==> src/rtl/clkmon_pkg.sv <==
// -----------------------------------------------------------------------------
// clkmon_pkg
// Shared types and constants for the divided-clock monitor.
//   clkmon_state_e   : monitor FSM states (SYNC, MEAS, LOCK)
//   clkmon_timeout() : saturation / timeout value of a CW-bit half-cycle counter
// Optional build macro used by the monitor: CLKMON_ERRCNT_EN (error counter).
// -----------------------------------------------------------------------------
package clkmon_pkg;

   typedef enum logic [1:0] {
      SYNC = 2'd0,
      MEAS = 2'd1,
      LOCK = 2'd2
   } clkmon_state_e;

   function automatic int unsigned clkmon_timeout(input int unsigned cw);
      return (32'd1 << cw) - 32'd1;
   endfunction

endpackage

==> src/rtl/clkdiv_monitor_if.sv <==
// -----------------------------------------------------------------------------
// clkdiv_monitor_if
// Bundles the divided clock under test and the monitor's measurement results.
//   f_in        : divided clock under test (driven by the master side)
//   period_hc   : last measured period, half-cycles
//   high_hc     : last measured high time, half-cycles
//   meas_valid  : one-cycle pulse, new period_hc/high_hc pair
//   ratio_err   : one-cycle pulse, wrong period or timeout
//   duty_err    : one-cycle pulse, duty outside tolerance
//   locked      : level, enough consecutive good periods
//   err_cnt     : saturating error count (only with CLKMON_ERRCNT_EN)
// Modports: master = divider / observer side, slave = monitor.
// -----------------------------------------------------------------------------
interface clkdiv_monitor_if #(
   parameter int CW = 8
);
   logic          f_in;
   logic [CW-1:0] period_hc;
   logic [CW-1:0] high_hc;
   logic          meas_valid;
   logic          ratio_err;
   logic          duty_err;
   logic          locked;
`ifdef CLKMON_ERRCNT_EN
   logic [15:0]   err_cnt;
`endif

   modport master (
      output f_in,
`ifdef CLKMON_ERRCNT_EN
      input  err_cnt,
`endif
      input  period_hc, high_hc, meas_valid, ratio_err, duty_err, locked
   );

   modport slave (
      input  f_in,
`ifdef CLKMON_ERRCNT_EN
      output err_cnt,
`endif
      output period_hc, high_hc, meas_valid, ratio_err, duty_err, locked
   );

endinterface

==> src/rtl/clkmon_edge_sampler.sv <==
// -----------------------------------------------------------------------------
// clkmon_edge_sampler
// Turns f_in into two ordered half-cycle samples per clk cycle and flags rising
// edges in each. smp0 is f_in captured on the falling clk edge (first half of
// the cycle), smp1 is f_in as seen at the rising edge (second half).
//   clk, rst : system clock (both edges used), async active-high reset
//   f_i      : divided clock under test
//   smp0_o   : first-half sample
//   smp1_o   : second-half sample
//   rise0_o  : rising edge at smp0 (relative to previous cycle's smp1)
//   rise1_o  : rising edge at smp1 (relative to smp0)
// -----------------------------------------------------------------------------
module clkmon_edge_sampler (
   input  logic clk,
   input  logic rst,
   input  logic f_i,
   output logic smp0_o,
   output logic smp1_o,
   output logic rise0_o,
   output logic rise1_o
);

   logic s_neg_q;
   logic prev_q;

   always_ff @(negedge clk or posedge rst) begin
      if (rst) s_neg_q <= 1'b0;
      else     s_neg_q <= f_i;
   end

   always_ff @(posedge clk or posedge rst) begin
      if (rst) prev_q <= 1'b0;
      else     prev_q <= f_i;
   end

   assign smp0_o  = s_neg_q;
   assign smp1_o  = f_i;
   assign rise0_o = s_neg_q & ~prev_q;
   assign rise1_o = f_i & ~s_neg_q;

endmodule

==> src/rtl/clkdiv_monitor.sv <==
// -----------------------------------------------------------------------------
// clkdiv_monitor
// Measures period and high time of a divided clock at half-cycle resolution and
// checks them against the expected ratio and duty tolerance; asserts locked
// after LOCK_N consecutive good periods.
//   clk  : system clock, both edges used
//   rst  : asynchronous, active-high reset
//   bus  : clkdiv_monitor_if.slave (f_in in; results out)
// Optional: define CLKMON_ERRCNT_EN to add bus.err_cnt, a saturating count of
// cycles carrying ratio_err or duty_err.
//
//   state | meaning
//   ------+-------------------------------------------------------------
//   SYNC  | waiting for the first rising edge; nothing is published
//   MEAS  | measuring periods, fewer than LOCK_N consecutive good ones
//   LOCK  | measuring periods, locked indication asserted
// -----------------------------------------------------------------------------
module clkdiv_monitor
   import clkmon_pkg::*;
#(
   parameter int EXP_DIV  = 5,
   parameter int CW       = 8,
   parameter int DUTY_TOL = 1,
   parameter int LOCK_N   = 3
) (
   input  logic             clk,
   input  logic             rst,
   clkdiv_monitor_if.slave  bus
);

   localparam int              CW1      = CW + 1;
   localparam int              GW       = $clog2(LOCK_N + 1);
   localparam logic [CW-1:0]   HC_MAX   = CW'(clkmon_timeout(CW));
   localparam logic [CW-1:0]   HC_EXP   = CW'(2 * EXP_DIV);
   localparam logic [CW:0]     TOL      = CW1'(DUTY_TOL);
   localparam logic [GW-1:0]   GOOD_MAX = GW'(LOCK_N);

   function automatic logic [CW-1:0] sat_inc(input logic [CW-1:0] v);
      return (v == HC_MAX) ? v : v + 1'b1;
   endfunction

   logic [1:0] smp;
   logic [1:0] rise;

   clkmon_edge_sampler u_sampler (
      .clk     (clk),
      .rst     (rst),
      .f_i     (bus.f_in),
      .smp0_o  (smp[0]),
      .smp1_o  (smp[1]),
      .rise0_o (rise[0]),
      .rise1_o (rise[1])
   );

   clkmon_state_e   state_q, state_d;
   logic [CW-1:0]   tot_q, tot_d;
   logic [CW-1:0]   hi_q, hi_d;
   logic [GW-1:0]   good_q, good_d;
   logic [CW-1:0]   period_q, high_q;
   logic            mv_q, ratio_q, duty_q, locked_q;

   logic            act;
   logic            pub;
   logic [CW-1:0]   tot, hi;
   logic [CW-1:0]   pub_tot, pub_hi;
   logic signed [CW:0] diff;
   logic [CW:0]     diff_abs;
   logic            mv_d, ratio_d, duty_d;

   always_comb begin
      state_d  = state_q;
      good_d   = good_q;
      tot      = tot_q;
      hi       = hi_q;
      act      = (state_q != SYNC);
      pub      = 1'b0;
      pub_tot  = '0;
      pub_hi   = '0;
      mv_d     = 1'b0;
      ratio_d  = 1'b0;
      duty_d   = 1'b0;
      diff     = '0;
      diff_abs = '0;

      // Two half-samples per cycle, oldest first. At most one of them can be a
      // rising edge, so at most one period closes per cycle. A rising edge
      // restarts both counters at 1 because the edge sample itself is high.
      for (int k = 0; k < 2; k++) begin
         if (rise[k]) begin
            if (act) begin
               pub     = 1'b1;
               pub_tot = tot;
               pub_hi  = hi;
            end
            act = 1'b1;
            tot = CW'(1);
            hi  = CW'(1);
         end else if (act) begin
            tot = sat_inc(tot);
            if (smp[k]) hi = sat_inc(hi);
         end
      end

      // Wrap-around in CW+1 bits is harmless: the true difference lies in
      // [-period, +period] and period never exceeds HC_MAX.
      diff     = {pub_hi, 1'b0} - {1'b0, pub_tot};
      diff_abs = diff[CW] ? $unsigned(-diff) : $unsigned(diff);

      if (pub) begin
         mv_d    = 1'b1;
         ratio_d = (pub_tot != HC_EXP);
         duty_d  = (diff_abs > TOL);
         if (ratio_d || duty_d) begin
            good_d  = '0;
            state_d = MEAS;
         end else begin
            if (good_q != GOOD_MAX) good_d = good_q + 1'b1;
            state_d = (good_d == GOOD_MAX) ? LOCK : MEAS;
         end
      end else if (state_q == SYNC) begin
         if (act) state_d = MEAS;
      end else if (tot == HC_MAX) begin
         ratio_d = 1'b1;
         good_d  = '0;
         state_d = SYNC;
         tot     = '0;
         hi      = '0;
      end

      tot_d = tot;
      hi_d  = hi;
   end

   always_ff @(posedge clk or posedge rst) begin
      if (rst) begin
         state_q  <= SYNC;
         tot_q    <= '0;
         hi_q     <= '0;
         good_q   <= '0;
         period_q <= '0;
         high_q   <= '0;
         mv_q     <= 1'b0;
         ratio_q  <= 1'b0;
         duty_q   <= 1'b0;
         locked_q <= 1'b0;
      end else begin
         state_q  <= state_d;
         tot_q    <= tot_d;
         hi_q     <= hi_d;
         good_q   <= good_d;
         mv_q     <= mv_d;
         ratio_q  <= ratio_d;
         duty_q   <= duty_d;
         // Follows the state one cycle late, so locked drops the cycle after
         // the error pulse that left LOCK.
         locked_q <= (state_q == LOCK);
         if (pub) begin
            period_q <= pub_tot;
            high_q   <= pub_hi;
         end
      end
   end

   assign bus.period_hc  = period_q;
   assign bus.high_hc    = high_q;
   assign bus.meas_valid = mv_q;
   assign bus.ratio_err  = ratio_q;
   assign bus.duty_err   = duty_q;
   assign bus.locked     = locked_q;

`ifdef CLKMON_ERRCNT_EN
   logic [15:0] err_cnt_q;

   always_ff @(posedge clk or posedge rst) begin
      if (rst) begin
         err_cnt_q <= '0;
      end else if ((ratio_d || duty_d) && (err_cnt_q != 16'hFFFF)) begin
         err_cnt_q <= err_cnt_q + 16'd1;
      end
   end

   assign bus.err_cnt = err_cnt_q;
`endif

endmodule
==> src/flat_wrapper.sv <==
// flat-port wrapper written by rule: the top's interface ports become plain ports
module clkdiv_monitor_flat import clkmon_pkg::*;
#(
   parameter int EXP_DIV  = 5,
   parameter int CW       = 8,
   parameter int DUTY_TOL = 1,
   parameter int LOCK_N   = 3
)
  (clk, rst, bus_f_in, bus_period_hc, bus_high_hc, bus_meas_valid, bus_ratio_err, bus_duty_err, bus_locked);
  clkdiv_monitor_if #(.CW(CW)) bus_i ();
  input  logic clk;
  input  logic rst;
  input wire logic [$bits(bus_i.f_in)-1:0] bus_f_in;
  output wire logic [$bits(bus_i.period_hc)-1:0] bus_period_hc;
  output wire logic [$bits(bus_i.high_hc)-1:0] bus_high_hc;
  output wire logic [$bits(bus_i.meas_valid)-1:0] bus_meas_valid;
  output wire logic [$bits(bus_i.ratio_err)-1:0] bus_ratio_err;
  output wire logic [$bits(bus_i.duty_err)-1:0] bus_duty_err;
  output wire logic [$bits(bus_i.locked)-1:0] bus_locked;
  assign bus_i.f_in = bus_f_in;
  assign bus_period_hc = bus_i.period_hc;
  assign bus_high_hc = bus_i.high_hc;
  assign bus_meas_valid = bus_i.meas_valid;
  assign bus_ratio_err = bus_i.ratio_err;
  assign bus_duty_err = bus_i.duty_err;
  assign bus_locked = bus_i.locked;
  clkdiv_monitor #(.EXP_DIV(EXP_DIV), .CW(CW), .DUTY_TOL(DUTY_TOL), .LOCK_N(LOCK_N)) u_core (.clk(clk), .rst(rst), .bus(bus_i));
endmodule
==> config.mk <==
export PLATFORM = asap7
export DESIGN_NAME = clkdiv_monitor_flat
export DESIGN_NICKNAME = d
export VERILOG_FILES = /design/src/rtl/clkmon_pkg.sv /design/src/rtl/clkdiv_monitor_if.sv /design/src/rtl/clkmon_edge_sampler.sv /design/src/rtl/clkdiv_monitor.sv /design/src/flat_wrapper.sv
export SDC_FILE = /design/constraint.sdc
export NUM_CORES = 1
export LEC_CHECK = 0
export CORE_MARGIN = 0.5
export CORE_UTILIZATION = 30
export CORNER = WC
export DETAILED_ROUTE_END_ITERATION = 10
export DONT_BUFFER_PORTS = 1
export PLACE_DENSITY = 0.46
export SLEW_MARGIN = 20
export SYNTH_ARGS = -nofsm -noshare
export SYNTH_HDL_FRONTEND = slang
export SYNTH_HIERARCHICAL = 1
export SYNTH_MINIMUM_KEEP_SIZE = 0
export SYNTH_SLANG_ARGS = --single-unit
==> constraint.sdc <==
# times in ps, capacitances in fF
create_clock -name clk -period 1365 [get_ports clk]
set_input_delay 68.25 -clock clk [delete_from_list [all_inputs] [get_ports clk]]
set_output_delay 68.25 -clock clk [all_outputs]
set_load 1 [all_outputs]
Word level (Yosys, flattened, before mapping)
Index checks and enable logic that the tools add are counted.

$add $sub $neg: 7. Magnitude comparators: 1. Equality and inequality tests: 11. Multiplexer cells: 52. Bitwise operators: 4. Reductions and logical operators: 7.

Operator list (count): two-way mux 8 bit (28); == test 8 bit (second input constant) (5); adder 8 x 1 -> 8 bit (second input constant) (4); two-way mux 2 bit (12); two-way mux 1 bit (11); > comparator 9 x 1 -> 1 bit (second input constant) (1); two-way mux 9 bit (1); negation 9 bit (1); subtractor 9 x 8 -> 9 bit (1); != test 8 x 4 -> 1 bit (second input constant) (1); == test 2 bit (second input constant) (2); AND reduction 2 bit (2); nonzero test 2 bit (2); != test 3 x 1 -> 1 bit (second input constant) (1); nonzero test 3 bit (1); adder 2 x 1 -> 2 bit (second input constant) (1); bitwise AND 1 bit (2); zero test 2 bit (1); != test 2 x 1 -> 1 bit (second input constant) (1); != test 2 bit (second input constant) (1); inverter 1 bit (2); logical OR 1 bit (1).

Register bits: 42. Input bits: 3. Output and inout port bits: 20. Logic and storage cells: 94.

Depth between registers and ports, before layout
Gate-level depths: netlist of the first run.

Depth after elaboration: 18. Mapped depth: 19. Gate-level depth less buffers: 17.

Cells and area by module
The synthesis of the first run kept the hierarchy.

By module, submodules not included: clkdiv_monitor (instances 1, cells each 400, area an instance 50.432 um^2, seq. area each 15.163 um^2); clkmon_edge_sampler (instances 1, cells each 9, area an instance 1.283 um^2, seq. area each 0.758 um^2).

==> flow_summary.ini, run 1 <==
[status]
status = complete, but fails checks
violations = setup timing

[clock_tree]
cts_tree = built
clk_pin_slew_ps = 42
ctsHtreeMaxLevel = 2
clkLatencyLatePin_ps = 113
clock-sinks = 42
cts_root_buf = BUFx4
clk_path_buf_depth = 2
cts_buffers = 5

[floorplan]
die_area_um2 = 199.6
io_pins = 23
die_h_um = 14.13
rows = 48
die_w_um = 14.13
initial_core_util_pct = 30.54
coreArea_um2 = 169.4

[worst_setup_path]
critPathMaxStageDelay_ps = 111
criticalPathCategory = reg2reg
endpoint = u_core/good_q[1]
rr_endpoint = u_core/good_q[1]
path_max_fanout = 3
ff2ff_path_depth = 17
r2r-start = u_core/u_sampler/smp0_o
crit_chain = INVx4 -> AND2x4 -> BUFx6f -> OR3x1 -> OA33x2 -> OAI21x1 -> FAx1 -> INVx1 -> FAx1 -> MAJx2 -> OA211x2 -> AOI21x1 -> AO22x2 -> OR5x1 -> AOI211x1 -> AND5x1 -> OA21x2
cpMostUsedCell = FAx1
crit_slowest_cell = DFFASRHQNx1
arrival_ps = 1567
cp_data_required_time_ps = 1424
cpLargestDelayFamily = compound AO/OA/AOI/OAI gates
start_kind = flip-flop
r2r_slack_ps = -142
path_buf_inv = 3
worst-path-stages = 17
crit_start = u_core/u_sampler/smp0_o
cp-end-kind = flip-flop

[synthesis]
ys_async_sr_fraction_pct = 100.0
synth_cells = 409
synth_seq_area_share_pct = 30.79
yosysWarnings = 34
synth_compound_area_share_pct = 25.63
synth_cell_types = 46
synthAdderAreaFrac_pct = 2.058
synth_area_per_cell_um2 = 0.1264
synth-seq-cells = 42
synth_comb_area_leader = simple AND/OR/NAND/NOR gates
synthesis.area_um2 = 51.72
synth-simple-area-share_pct = 26.73
synth-xor-area-share_pct = 6.202
synthFlopType = DFFASRHQNx1

[final_layout]
final_cell_area_um2 = 64.02
num_antenna_cells = 0
layout_common_cells = BUFx2 (85), INVx1 (49), DFFASRHQNx1 (42), TIEHIx1 (42), AO21x1 (32)
fill_cells = 934
final_net_count = 544
fin_util_pct = 37.80
layout-drive-gt1-share_pct = 42.22
syn_to_final_growth_pct = 23.80
stdcell_count = 636
final_common_cell = BUFx2

[global_routing]
grt_max_degree = 23
grt_use_total_pct = 8.125
grt_overflow = 0
grt_pass1_vias = 3874
grt_pass1_wl_um = 1997

[sta]
maxSlewViolCount = 0
layout_setup_ws_ps = -142.4
slew_headroom_pct = 48.75
worstMarginPinSlew_ps = 164.0
setup_tns_ps = -759.6
finClkSkew_ps = 34.56
setup_violations = 12
grt_setup_unrepaired = yes
finalHoldViolations = 0

[detailed_routing]
drc_errors = 0
wire_per_inst_um = 1.997
initialDrtViolationCount = 88
via_per_inst = 6.498
drt-m2-wl_um = 522
wirelength_um = 1270
wl_m4_um = 79
vias = 4133
drt_pass1_iterations = 4
ant_nets = 0
wl_m3_um = 651
highest_layer = M5

[pwr]
power.leakage_nw = 753.3
powerDensity_mw_per_mm2 = 1540
ir_worst_vdd_mv = 0.3673

[placed_design]
place_congestion = 0.5584
dp_hpwl_um = 1017
dp.cells = 612
preCtsSetupSlack_ps = -117.4
portBuffers = 0
placed_cell_area_um2 = 61.21

[min_path]
hp-class = in2async

[job]
maxCapViolCount = 0
==> sequential cells by signal, indices dropped and copies added, names as in the netlist, 2 cells and up <==
register and flops:
u_core/state_q 2, u_core/good_q 2, u_core/bus.high_hc 8, u_core/bus.period_hc 8, u_core/hi_q 8, u_core/tot_q 8
==> layout make-up <==
type | instances | area [um2] | share of cell area, %
Multi-Input combinational cell | 289 | 31.87 | 49.78
Sequential cell | 42 | 15.92 | 24.87
Timing Repair Buffer | 103 | 7.975 | 12.46
Tap cell | 96 | 2.799 | 4.373
Inverter | 55 | 2.595 | 4.054
Tie cell | 42 | 1.837 | 2.870
Clock buffer | 7 | 0.8894 | 1.389
Clock inverter | 2 | 0.1312 | 0.2050
==> cells in the mapped netlist (2+ instances only) <==
cell type | count | area share [%]
OA33x2 | 2 | 0.56
AND5x1 | 3 | 0.68
AO21x2 | 2 | 0.39
XOR2x2 | 4 | 1.2
AND3x1 | 21 | 3.6
OR2x2 | 10 | 1.7
AO21x1 | 33 | 5.6
AND2x2 | 22 | 3.7
BUFx2 | 13 | 1.8
AND2x4 | 2 | 0.56
OAI22x1 | 2 | 0.56
AOI22x1 | 4 | 1.1
NOR3x1 | 2 | 0.62
OA22x2 | 4 | 1.1
OA211x2 | 11 | 2.5
OAI21x1 | 13 | 2.9
NOR2x1 | 20 | 3.4
BUFx6f | 3 | 0.85
AND4x1 | 8 | 1.6
OA21x2 | 22 | 4.3
XNOR2x2 | 16 | 5.0
NAND3x1 | 5 | 1.6
OR3x1 | 19 | 3.2
TIEHIx1 | 2 | 0.17
INVx1 | 53 | 4.5
MAJx2 | 5 | 1.3
OR5x1 | 6 | 1.4
FAx1 | 2 | 0.79
NAND2x1 | 21 | 3.6
OR4x1 | 5 | 0.99
DFFASRHQNx1 | 42 | 31
BUFx3 | 5 | 0.85
AOI211x1 | 3 | 1.0
AO221x1 | 3 | 0.85
AOI21x1 | 10 | 2.3
==> metrics by stage <==
stage / power (mW) / hold slack, ps
finish: 0.09857 / 5.199
CTS: 0.09888 / 1.332
detailed placement: 0.07689 / 49.68
global placement: 0.07674 / 49.47
global route: 0.1030 / 5.032
floorplan: 0.06707 / 49.09
==> routing by layer <==
| metal | track usage (%) | vias up |
|---|---|---|
| M5 | 1.118 | 0 |
| M1 | - | 1628 |
| M2 | 18.93 | 2329 |
| M4 | 1.742 | 17 |
| M3 | 17.36 | 159 |
| M6 | 0 | 0 |
| M7 | 0 | - |
==> kinds of logic (layout without fill, tap and decap cells) <==
kind of cell             Yosys count  after routing
AO/OA/AOI/OAI                    116            116
other                              2             42
flip-flops                        42             42
AND/OR/NAND/NOR                  145            146
adder cells (fa/ha/maj)            7              7
XOR/XNOR                          20             20
buffers and inverters             77            167
==> report_power, final <==
| group | total (mW) | internal (mW) | switching (mW) |
|---|---|---|---|
| clock network | 0.0204 | 0.00991 | 0.0104 |
| registers | 0.0277 | 0.0242 | 0.00342 |
| logic | 0.0505 | 0.0263 | 0.0235 |
| total | 0.0986 | 0.0604 | 0.0374 |
==> repair_timing <==
| item | 4_1_cts | 5_1_grt |
|---|---|---|
| setup buffers | 10 | 0 |
| cloned | 1 | 0 |
| setup endpoints to repair | 12 | 21 |
| resized for setup | 11 | 4 |
| hold endpoints to repair | 20 | 1 |
| hold buffers | 4 | 1 |
| pin swaps | 7 | 3 |
==> worst min-delay path by stage <==
stage / from / end / depth (start not counted)
global placement: rst / u_core/u_sampler/prev_q / 1
global route: rst / u_core/tot_q[6] / 2
detailed placement: rst / u_core/u_sampler/prev_q / 1
floorplan: rst / u_core/u_sampler/prev_q / 1
CTS: bus_f_in / u_core/u_sampler/prev_q / 2
finish: rst / u_core/tot_q[6] / 2
Note: power is estimated with default switching activity, not from simulation.
==> inputs of run 2 (changes only) <==
==> constraint.sdc (replaced) <==
# times in ps, capacitances in fF
create_clock -name clk -period 1365 [get_ports clk]
set_input_delay 136.5 -clock clk [delete_from_list [all_inputs] [get_ports clk]]
set_output_delay 136.5 -clock clk [all_outputs]
set_load 1 [all_outputs]
==> run 2 against run 1 <==
  * The flow still finishes with violations (setup timing)
  * Power down 0.15%
  * Largest power group unchanged
  * Worst hold slack better by 11 ps
  * Count of clock-buffer cells in the layout unchanged
  * Critical endpoint unchanged
  * Flip-flop and latch count unchanged
  * First-iteration DRC count up 3.4%
  * Via count down 1.5%
  * Setup slack worse by 0.56 ps
==> flow_summary.ini, run 2 (synthesis results as in run 1) <==
[status]
status = complete, but fails checks
violations = setup timing

[worst_setup_path]
cp-end-kind = flip-flop
r2r_slack_ps = -143
crit_start = u_core/u_sampler/smp0_o
path_max_fanout = 3
start_kind = flip-flop
r2r-start = u_core/u_sampler/smp0_o
cp_data_required_time_ps = 1424
arrival_ps = 1567
ff2ff_path_depth = 17
criticalPathCategory = reg2reg
rr_endpoint = u_core/good_q[1]

[floorplan]
coreArea_um2 = 169.4
rows = 48
die_area_um2 = 199.6
initial_core_util_pct = 30.54
io_pins = 23
die_h_um = 14.13
die_w_um = 14.13

[detailed_routing]
via_per_inst = 6.452
drc_errors = 0
ant_nets = 0
initialDrtViolationCount = 91
wire_per_inst_um = 2.006
drt_pass1_iterations = 4
vias = 4071
wirelength_um = 1266

[placed_design]
placed_cell_area_um2 = 61.21
place_congestion = 0.5584
portBuffers = 0
dp_hpwl_um = 1017

[pwr]
p_switching_uw = 37.40
p_int_uw = 60.28
sw_frac_of_total_pct = 37.99
combPwrFrac_pct = 51.1
powerDensity_mw_per_mm2 = 1546
seqPwrFrac_pct = 28.2
ir_worst_vdd_mv = 0.3668
totalPowerFinal_uw = 98.43
power.leakage_nw = 748.6
clockPowerShare_pct = 20.7

[final_layout]
num_antenna_cells = 0
final_cell_area_um2 = 63.66
seq_area_um2 = 15.92
final_net_count = 539
fin_util_pct = 37.59
layout-drive-gt1-share_pct = 41.68
final_common_cell = BUFx2
syn_to_final_growth_pct = 23.09
multi_input_area_um2 = 31.87
layout_common_cells = BUFx2 (80), INVx1 (49), DFFASRHQNx1 (42), TIEHIx1 (42), AO21x1 (32)
fill_cells = 927

[clock_tree]
cts_buffers = 5
clkLatencyLatePin_ps = 114
clk_pin_slew_ps = 42
cts_hold_buffers = 0
cts_root_buf = BUFx4
cts_tree = built
clock-sinks = 42
ctsHtreeMaxLevel = 2
clk_path_buf_depth = 2

[sta]
setup_violations = 15
maxSlewViolCount = 0
finClkSkew_ps = 34.76
hold_slack_ps = 15.94
layout_setup_ws_ps = -142.9
finalHoldViolations = 0
slew_headroom_pct = 49.31
worstMarginPinSlew_ps = 162.2
grt_setup_unrepaired = yes

[global_routing]
grt_max_degree = 23
grt_overflow = 0
grt_pass1_vias = 3848
grt_pass1_wl_um = 1991
grt_use_total_pct = 8.114

[min_path]
min-delay-start = bus_f_in
hp-class = in2reg
holdPathEnd = u_core/u_sampler/prev_q
hold_depth = 0

[job]
maxCapViolCount = 0
## run 2: repair_timing
action	in CTS	in global routing
pin swaps	7	3
resized for setup	11	4
setup buffers	10	0
gates cloned	1	0
endpoints found under the setup margin	12	21
## run 2: per-stage QoR
step	std cells	setup slack (ps)	TNS, ps
after floorplan	449	-150.0	-625.9
after global placement	612	-113.7	-533.2
after detailed placement	612	-117.4	-533.9
after global routing	631	-167.2	-1120
final	631	-142.9	-768.4
after CTS	631	-141.6	-763.2
## run 2: cell type report
cell class | count | share of cell area [%]
clock buffers | 7 | 1.397
clock inverters | 2 | 0.2061
inverters | 55 | 4.077
multi-input cells | 289 | 50.07
flip-flops and latches | 42 | 25.01
well taps | 96 | 4.398
tie cells | 42 | 2.886
repair buffers | 98 | 11.96
## run 2: layer usage
layer	track usage (%)	part of all wire, %	wire (um)	vias up
M6	0	0	0	0
M3	17.29	52	652	155
M1	-	-	-	1618
M2	18.85	41	524	2281
M7	0	0	0	-
M5	1.118	1.3	16	0
M4	1.863	5.8	73	17
## run 2: critical path, stage by stage, from the launching register on
cell	delay, ps
DFFASRHQNx1	111
INVx4	19
AND2x4	34
BUFx6f	27
OR3x1	29
OA33x2	44
OAI21x1	24
FAx1	35
INVx1	31
FAx1	48
MAJx2	55
OA211x2	44
AOI21x1	15
AO22x2	43
OR5x1	71
AOI211x1	34
AND5x1	67
OA21x2	36
## run 2: worst max path at each step
stage                        to  slack (ps)  cells past startpoint
2_1_floorplan  u_core/good_q[1]        -150                     18
4_1_cts        u_core/good_q[1]        -142                     17
3_3_place_gp   u_core/good_q[1]        -114                     16
5_1_grt        u_core/good_q[1]        -167                     17
6_report       u_core/good_q[1]        -143                     17
3_5_place_dp   u_core/good_q[1]        -117                     16
## run 2: power by group through the flow
stage | sequential (mW) | combinational, mW | clock (mW)
after global routing | 0.0280 | 0.0532 | 0.0217
after CTS | 0.0277 | 0.0503 | 0.0207
final | 0.0277 | 0.0503 | 0.0204
after floorplan | 0.0275 | 0.0393 | 0.000251
after global placement | 0.0284 | 0.0481 | 0.000251
after detailed placement | 0.0284 | 0.0483 | 0.000251
==> inputs of run 3 (changes only) <==
--- a/config.mk
+++ b/config.mk
@@ -5,6 +5,7 @@
 export SDC_FILE = /design/constraint.sdc
 export NUM_CORES = 1
 export LEC_CHECK = 0
+export ABC_AREA = 1
 export CORE_MARGIN = 0.5
 export CORE_UTILIZATION = 30
 export CORNER = WC
==> run 3 against run 2 <==
  * The flow still finishes with violations (setup timing)
  * Wire length rose by 5.8%
  * Sequential power rose by 4%
  * Core utilization rose by 0.98 points
  * Flip-flop and latch count did not move
  * First-iteration DRC count fell by 41%
  * Critical path type unchanged
  * Highest routed layer unchanged
==> flow_summary.ini, run 3 <==
[worst_setup_path]
ff2ff_path_depth = 18
critPathMaxStageDelay_ps = 86
criticalPathCategory = reg2reg
rr_endpoint = u_core/good_q[0]
r2r_slack_ps = -88
start_kind = flip-flop
r2r-start = u_core/u_sampler/smp0_o
crit_slowest_cell = DFFASRHQNx1
crit_chain = BUFx3 -> NOR2x2 -> AO21x1 -> OR3x1 -> AOI22x1 -> INVx2 -> FAx1 -> INVx1 -> MAJx2 -> AOI21x1 -> BUFx3 -> XOR2x2 -> XNOR2x2 -> OAI21x1 -> NAND2x1 -> NAND3x1 -> OR2x2 -> OAI21x1
cp_data_required_time_ps = 1423
arrival_ps = 1510
endpoint = u_core/good_q[0]
path_max_fanout = 5
crit_start = u_core/u_sampler/smp0_o
cp-end-kind = flip-flop

[detailed_routing]
vias = 4603
drt_pass1_iterations = 3
initialDrtViolationCount = 54
drc_errors = 0
wire_per_inst_um = 1.741
ant_nets = 0
wirelength_um = 1339
via_per_inst = 5.986

[clock_tree]
cts_hold_buffers = 0
clock-sinks = 42
clk_path_buf_depth = 2
ctsHtreeMaxLevel = 2
cts_buffers = 5
clk_pin_slew_ps = 42
cts_root_buf = BUFx4
cts_tree = built
clkLatencyLatePin_ps = 113

[min_path]
hp-class = in2reg

[floorplan]
die_area_um2 = 226.9
die_h_um = 15.06
die_w_um = 15.06
initial_core_util_pct = 30.80
rows = 51
io_pins = 23
coreArea_um2 = 192.6

[synthesis]
synth-xor-area-share_pct = 4.350
synth-simple-area-share_pct = 34.58
synth_area_leaders = DFFASRHQNx1 (27%), NAND2x1 (9.1%), OAI21x1 (9.0%), NOR2x1 (8.6%), AOI21x1 (8.1%)
synth_seq_area_share_pct = 26.84
synth-seq-cells = 42
synth_compound_area_share_pct = 24.28
synth_comb_area_leader = simple AND/OR/NAND/NOR gates
synthFlopType = DFFASRHQNx1
synthAdderAreaFrac_pct = 0.9093
synth_top_cell_by_area = DFFASRHQNx1
synthesis.area_um2 = 59.33
ys_async_sr_fraction_pct = 100.0
synthTopCellsByCount = INVx1 (87), NAND2x1 (62), NOR2x1 (58)
synth.top_cell.area_share_pct = 26.84
synth_cell_types = 34
yosysWarnings = 34
synth_area_per_cell_um2 = 0.1172
synth.most_common_cell = INVx1
synth_cells = 506

[sta]
worstMarginPinSlew_ps = 173.9
finClkSkew_ps = 32.50
maxSlewViolCount = 0
layout_setup_ws_ps = -87.75
finalHoldViolations = 0
setup_tns_ps = -480.4
setup_violations = 15
slew_headroom_pct = 45.64
grt_setup_unrepaired = yes
hold_slack_ps = 15.98

[pwr]
power.leakage_nw = 907.2
ir_worst_vdd_mv = 0.4362
powerDensity_mw_per_mm2 = 1598
totalPowerFinal_uw = 118.7

[global_routing]
grt_pass1_wl_um = 2192
grt_pass1_vias = 4400
grt_use_total_pct = 7.613
grt_max_degree = 25
grt_overflow = 0

[final_layout]
num_antenna_cells = 0
syn_to_final_growth_pct = 25.19
fin_util_pct = 38.56
stdcell_count = 769
final_net_count = 671
layout-drive-gt1-share_pct = 33.43
final_common_cell = BUFx2
layout_common_cells = BUFx2 (101), INVx1 (79), NAND2x1 (60)

[placed_design]
dp.cells = 755
portBuffers = 0
place_congestion = 0.5474
dp_hpwl_um = 1160

[job]
maxCapViolCount = 0

[status]
status = complete, but fails checks
violations = setup timing
[run 3: cell count changes in the layout (fill, tap and decap cells not counted), moves of 13 or more]
cell     previous run  this run
NAND2x1            21        60
NOR2x1             20        56
OAI21x1            13        46
AOI21x1            10        41
INVx1              49        79
BUFx2              80       101
OA21x2             22         4
OR3x1              19         4
XNOR2x2            16         3
[run 3: kinds of logic (layout without fill, tap and decap cells)]
| kind of cell | Yosys count | in the layout |
|---|---|---|
| AOI/OAI and AO/OA | 130 | 130 |
| xor gates and xnor gates | 16 | 16 |
| adders and majority gates | 3 | 3 |
| buffers and inverters | 105 | 226 |
| DFF | 42 | 42 |
| other | 2 | 42 |
| and+or+nand+nor | 208 | 208 |
[run 3: repair_timing]
item / in CTS / in global routing
resized for setup: 13 / 2
setup endpoints to repair: 22 / 22
setup buffers: 4 / 3
cloned: 0 / 0
pin swaps: 7 / 7
[run 3: worst min-delay path by stage]
stage | from | endpoint | cells past startpoint
6_report | bus_f_in | u_core/u_sampler/prev_q | 0
5_1_grt | bus_f_in | u_core/u_sampler/prev_q | 0
4_1_cts | bus_f_in | u_core/u_sampler/prev_q | 0
3_5_place_dp | u_core/bus.high_hc[0] | u_core/bus.high_hc[0] | 1
3_3_place_gp | u_core/bus.high_hc[0] | u_core/bus.high_hc[0] | 1
2_1_floorplan | u_core/bus.high_hc[0] | u_core/bus.high_hc[0] | 1
[run 3: where the power goes]
group	internal, mW	leakage, nW	switching (mW)
combinational	0.0319	805	0.0379
sequential	0.0254	86.4	0.00334
clock	0.00838	16.0	0.0109
[run 3: through the flow]
step,instance area (um2),setup slack (ps)
3_3_place_gp,72.49,-67.90
4_1_cts,74.04,-92.25
6_report,74.27,-87.75
3_5_place_dp,72.49,-77.18
2_1_floorplan,61.41,-133.7
5_1_grt,74.27,-124.5
[run 3: per-layer routing]
layer	share of wire (%)	vias up	wire (um)	GRT usage (%)
M7	0	-	0	0
M6	0	0	0	0
M4	4.7	20	63	1.654
M2	42	2588	569	18.01
M5	1.4	0	19	1.375
M1	-	1869	-	-
M3	51	126	687	15.76
[run 3: cell type report]
type                       count  area [um2]
multi-input combinational    357       38.30
timing repair buffer         125       10.02
inverter                      92       4.272
sequential                    42       15.92
clock inverter                 3      0.2333
clock buffer                   6      0.7144
tie                           42       1.837
fill                        1024       118.3
tap                          102       2.974
[run 3: worst max-delay path, delay by kind of cell, from the launching register on]
kind	cells	cell delay, ps
adders and majority gates	2	89
buffers and inverters	4	133
DFF	1	86
xor gates and xnor gates	2	89
and+or+nand+nor	5	173
AOI/OAI and AO/OA	5	142
